$ cat src/rtl/mult_operand_feeder.sv
// Operand FIFO and sequencing front-end for a shift-add multiplier.
// Optional two's-complement operation is enabled by defining SIGNED_EN.
module mult_operand_feeder #(
  parameter int unsigned WIDTH = 8,
  parameter int unsigned DEPTH = 4
) (
  input  logic                         clock,
  input  logic                         feedreset,
  input  logic                         in_valid,
  output logic                         in_ready,
  input  logic [WIDTH-1:0]             in_a,
  input  logic [WIDTH-1:0]             in_b,
  output logic [WIDTH-1:0]             mult_m,
  output logic [WIDTH-1:0]             mult_q,
  output logic                         mult_start,
  input  logic                         mult_ready,
  input  logic [2*WIDTH-1:0]           mult_product,
  output logic                         out_valid,
  input  logic                         out_ready,
  output logic [2*WIDTH-1:0]           out_product,
  output logic                         busy,
  output logic [$clog2(DEPTH+1)-1:0]   fifo_count
);

  localparam int unsigned PW = (DEPTH > 1) ? $clog2(DEPTH) : 1;
  localparam int unsigned CW = $clog2(DEPTH + 1);

  typedef enum logic [1:0] {
    StIdle,
    StIssue,
    StArm,
    StWait
  } state_t;

  logic [WIDTH-1:0]   r_mem_a [DEPTH];
  logic [WIDTH-1:0]   r_mem_b [DEPTH];
  logic [PW-1:0]      r_wr_ptr;
  logic [PW-1:0]      r_rd_ptr;
  logic [CW-1:0]      r_count;

  state_t             r_state;
  logic [WIDTH-1:0]   r_mult_m;
  logic [WIDTH-1:0]   r_mult_q;
  logic               r_start;
  logic               r_busy;
  logic               r_out_valid;
  logic [2*WIDTH-1:0] r_out_product;

  logic               w_full;
  logic               w_empty;
  logic               w_push;
  logic               w_pop;
  logic               w_capture;
  logic [WIDTH-1:0]   w_head_a;
  logic [WIDTH-1:0]   w_head_b;
  logic [WIDTH-1:0]   w_op_m;
  logic [WIDTH-1:0]   w_op_q;
  logic [2*WIDTH-1:0] w_result;

  assign w_full    = (r_count == CW'(DEPTH));
  assign w_empty   = (r_count == '0);
  // Full stays full for the whole cycle: a concurrent pop never opens a slot.
  assign w_push    = in_valid && !w_full;
  assign w_pop     = (r_state == StIdle) && !w_empty;
  assign w_capture = (r_state == StWait) && mult_ready && (!r_out_valid || out_ready);
  assign w_head_a  = r_mem_a[r_rd_ptr];
  assign w_head_b  = r_mem_b[r_rd_ptr];

`ifdef SIGNED_EN
  logic r_neg;

  // Magnitude in WIDTH bits; the most negative value maps onto 2^(WIDTH-1).
  assign w_op_m   = w_head_a[WIDTH-1] ? (~w_head_a + WIDTH'(1)) : w_head_a;
  assign w_op_q   = w_head_b[WIDTH-1] ? (~w_head_b + WIDTH'(1)) : w_head_b;
  assign w_result = r_neg ? (~mult_product + (2*WIDTH)'(1)) : mult_product;

  always_ff @(posedge clock or posedge feedreset) begin
    if (feedreset) begin
      r_neg <= 1'b0;
    end else if (w_pop) begin
      r_neg <= w_head_a[WIDTH-1] ^ w_head_b[WIDTH-1];
    end
  end
`else
  assign w_op_m   = w_head_a;
  assign w_op_q   = w_head_b;
  assign w_result = mult_product;
`endif

  always_ff @(posedge clock) begin
    if (w_push) begin
      r_mem_a[r_wr_ptr] <= in_a;
      r_mem_b[r_wr_ptr] <= in_b;
    end
  end

  always_ff @(posedge clock or posedge feedreset) begin
    if (feedreset) begin
      r_wr_ptr <= '0;
      r_rd_ptr <= '0;
      r_count  <= '0;
    end else begin
      if (w_push) begin
        r_wr_ptr <= r_wr_ptr + PW'(1);
      end
      if (w_pop) begin
        r_rd_ptr <= r_rd_ptr + PW'(1);
      end
      case ({w_push, w_pop})
        2'b10:   r_count <= r_count + CW'(1);
        2'b01:   r_count <= r_count - CW'(1);
        default: r_count <= r_count;
      endcase
    end
  end

  always_ff @(posedge clock or posedge feedreset) begin
    if (feedreset) begin
      r_state       <= StIdle;
      r_mult_m      <= '0;
      r_mult_q      <= '0;
      r_start       <= 1'b0;
      r_busy        <= 1'b0;
      r_out_valid   <= 1'b0;
      r_out_product <= '0;
    end else begin
      r_start <= 1'b0;
      if (r_out_valid && out_ready) begin
        r_out_valid <= 1'b0;
      end
      case (r_state)
        StIdle: begin
          if (w_pop) begin
            r_mult_m <= w_op_m;
            r_mult_q <= w_op_q;
            r_start  <= 1'b1;
            r_busy   <= 1'b1;
            r_state  <= StIssue;
          end
        end
        StIssue: r_state <= StArm;
        // mult_ready may still be high from the previous run here.
        StArm:   r_state <= StWait;
        StWait: begin
          if (w_capture) begin
            r_out_product <= w_result;
            r_out_valid   <= 1'b1;
            r_busy        <= 1'b0;
            r_state       <= StIdle;
          end
        end
        default: r_state <= StIdle;
      endcase
    end
  end

  assign in_ready    = !w_full;
  assign mult_m      = r_mult_m;
  assign mult_q      = r_mult_q;
  assign mult_start  = r_start;
  assign out_valid   = r_out_valid;
  assign out_product = r_out_product;
  assign busy        = r_busy;
  assign fifo_count  = r_count;

endmodule

$ cat config.mk
export PLATFORM = asap7
export DESIGN_NAME = mult_operand_feeder
export DESIGN_NICKNAME = d
export VERILOG_FILES = /design/src/rtl/mult_operand_feeder.sv
export SDC_FILE = /design/constraint.sdc
export NUM_CORES = 1
export LEC_CHECK = 0
export BUFFER_PORTS_ARGS = -buffer_cell BUFx3_ASAP7_75t_R
export CAP_MARGIN = 25
export CORE_UTILIZATION = 60
export CORNER = WC
export DETAILED_ROUTE_END_ITERATION = 10
export PLACE_DENSITY = 0.84
export SLEW_MARGIN = 20
export SYNTH_ARGS = -nofsm -noshare
export SYNTH_HDL_FRONTEND = slang
export SYNTH_SLANG_ARGS = --single-unit
export TNS_END_PERCENT = 5
$ cat constraint.sdc
# times in ps, capacitances in fF
create_clock -name clock -period 560 [get_ports clock]
set_input_delay 84 -clock clock [delete_from_list [all_inputs] [get_ports clock]]
set_output_delay 84 -clock clock [all_outputs]
set_load 1 [all_outputs]
==> out/qor.csv <==
stage,metric,value,unit
yosys,ys_seq_area_frac,0.489,
clocking,ctsHoldBuffers,0,
yosys,ys_ff_latch,108,
cells_and_area,fin_util,0.693,
route,dr_wl_m4,155,µm
route,route.detailed.drc,0,
floorplan,initial_core_util,0.613,
clocking,clk_latency,96,ps
cells_and_area,multi_input_area,28.5,µm²
cells_and_area,fin_nets,676,
route,m2_length,454,µm
clocking,clk_pin_slew,43,ps
yosys,syn_area_per_cell,0.135,µm²
yosys,synthCells,537,
sta,rsz0062_at_grt,false,
placement,place.gp.congestion,0.576,
clocking,cts_setup_buffers,0,
global_routing,grt_pass1_vias,4575,
route,drtIter0Drc,110,
worst_setup_path,crit_arrival,515,ps
global_routing,gr-total-overflow,0,
worst_setup_path,slowest_delay,127,ps
sta,worst_pin_slew,241,ps
clocking,clockBufferDepth,2,
worst_setup_path,reg2regPathDepth,5,
sta,hold_viol,0,
route,antenna_left,0,
sta,drv_slew,0,
worst_setup_path,reg2reg_to,r_rd_ptr[1]$_DFFE_PP0P_,
cells_and_area,layout_common_cells,"INVx1, BUFx3, DFFHQNx1, NAND2x1, AO21x1",
route,wl_m3,652,µm
clocking,cts-root-buf,BUFx4,
cells_and_area,syn2layout_area_growth,13.0,%
run_status,outcome,"complete, no violations",
floorplan,die_area,168,µm²
worst_setup_path,end_kind,flop,
route,drtPass1Iterations,4,
clocking,h-tree-depth,3,
worst_setup_path,crit_required,630,ps
worst_setup_path,regToRegSetupSlack,114,ps
worst_setup_path,cp.depth,5,
sta,worst_clock_skew,6.83,ps
sta,setup_viol,0,
cells_and_area,antenna_cells,0,
cells_and_area,seqCellArea,35.3,µm²
hold_path,hold_start,mult_ready,
route,routed_via_density,6.70,
route,top_layer,M5,
yosys,synth_top_area_cell,DFFHQNx1,
placement,dp.final_hpwl,865,µm
route,vias,4850,
worst_setup_path,critPathCapture,r_rd_ptr[1]$_DFFE_PP0P_,
floorplan,rows,40,
placement,place_inst,708,
hold_path,hp-class,in -> reg,
worst_setup_path,cp_slowest_cell,DFFASRHQNx1,
floorplan,die_x,13.0,µm
floorplan,fp.coreArea,118,µm²
sta,period_share,0.796,
worst_setup_path,crit_path_start_kind,flop,
sta,fmax,2240,MHz
yosys,synth.distinct_cells,23,
worst_setup_path,critical_path_buf_inv_count,1,
worst_setup_path,crit_path_start,r_state[0]$_DFFE_PP0P_,
cells_and_area,stdcell_count,724,
yosys,syn-cell-area,72.3,µm²
worst_setup_path,worstSetupPathType,reg -> reg,
worst_setup_path,path_max_fanout,20,
pwr,power_density,11100,nW/µm²
pwr,peakVddDrop,5020,µV
sta,period_needed,446,ps
pwr,leakagePower,832,nW
global_routing,grt_pass1_wl,2090,µm
route,wl_per_cell,1.79,µm
yosys,yosysTopAreaCellShare,0.258,
clocking,cts_buffers,9,
floorplan,ios,76,
hold_path,hold_depth,2,
worst_setup_path,r2r_start,r_state[0]$_DFFE_PP0P_,
route,wl,1290,µm
worst_setup_path,critPathTopFamily,flip-flops,
sta,slew_headroom,0.247,
job,cap_viol_max_count,0,
yosys,synthTopCellsByArea,"DFFHQNx1, DFFASRHQNx1, AO21x1",
clocking,cts_resized,0,
cells_and_area,fillers,621,
floorplan,dieHeight,13.0,µm
clocking,cts_tree,built,
yosys,ys_warn_count,1,
cells_and_area,layout-drive-gt1-share,0.320,
worst_setup_path,crit_path_cell_trace,NAND2x1 -> AO21x1 -> INVx4 -> AND2x2 -> XNOR2x2,
cells_and_area,final_common_cell,INVx1,
clocking,cts_sinks,108,
sta,tns,0,ps
global_routing,track_usage,0.0958,
placement,portBuffers,75,
global_routing,grt_max_degree,37,
-- sequential cells by signal, indices dropped and copies added (netlist names) --
name	count
fifo_count	3
mult_start	1
out_valid	1
r_rd_ptr	2
r_wr_ptr	2
out_product	16
mult_q	8
r_mem_a	32
busy	1
r_state	2
mult_m	8
r_mem_b	32
-- routing by layer --
metal | up-vias | global-route usage
M6 | 0 | 0
M7 | - | 0
M5 | 0 | 0.0262
M4 | 41 | 0.0278
M1 | 1878 | -
M3 | 321 | 0.200
M2 | 2610 | 0.216
-- worst min-delay path by stage --
stage                                   end  slack [ps]
finish                  out_valid$_DFF_PP0_          12
global route            out_valid$_DFF_PP0_           5
CTS                     out_valid$_DFF_PP0_           9
detailed placement  r_mem_a[2][7]$_DFFE_PP_          97
global placement    r_mem_b[2][0]$_DFFE_PP_          96
floorplan           r_mem_a[2][7]$_DFFE_PP_          94
-- cells by family (layout without fill, tap and decap cells) --
| logic type | after synthesis | count (layout) | synth area share |
|---|---|---|---|
| AND/OR/NAND/NOR | 151 | 151 | 0.186 |
| AO/OA/AOI/OAI | 142 | 142 | 0.198 |
| buffers and inverters | 130 | 194 | 0.115 |
| flip-flops | 108 | 108 | 0.489 |
| XOR/XNOR | 5 | 5 | 0.0111 |
| other | 1 | 44 | 0.000605 |
-- cell type report --
class	instances	share of cell area
clock inverter	2	0.00179
inverter	94	0.0511
multi-input combinational	298	0.350
clock buffer	14	0.0230
sequential	108	0.433
tap	80	0.0286
timing repair buffer	84	0.0898
tie	44	0.0236
-- report_power, final --
group	switching [mW]	internal [mW]	total, mW
Combinational	0.185	0.224	0.410
Sequential	0.0590	0.333	0.393
Clock	0.0552	0.0511	0.106
Total	0.299	0.609	0.909
-- synthesized netlist by cell type --
library cell,n
NAND2x2,3
AND2x4,1
AO21x2,19
OR3x1,20
AND3x1,34
NAND2x1,51
INVx4,1
AO21x1,51
BUFx3,4
BUFx4f,7
DFFHQNx1,64
AND2x2,4
OR4x1,1
OA21x2,35
BUFx2,12
NOR2x1,37
XNOR2x2,5
BUFx12f,2
BUFx6f,11
OA211x2,37
INVx1,93
TIEHIx1,1
DFFASRHQNx1,44
-- stage by stage --
step / total power, mW / cell area [µm²] / hold slack [ps] / setup slack [ps]
finish: 0.909 / 81.7 / 12.1 / 114
global route: 0.942 / 81.7 / 5.42 / 99.9
CTS: 0.911 / 81.7 / 9.20 / 113
detailed placement: 0.808 / 79.7 / 96.6 / 123
global placement: 0.801 / 79.7 / 96.4 / 131
floorplan: 0.747 / 74.1 / 94.2 / 194
No activity file was read; power rests on OpenSTA's default activity.
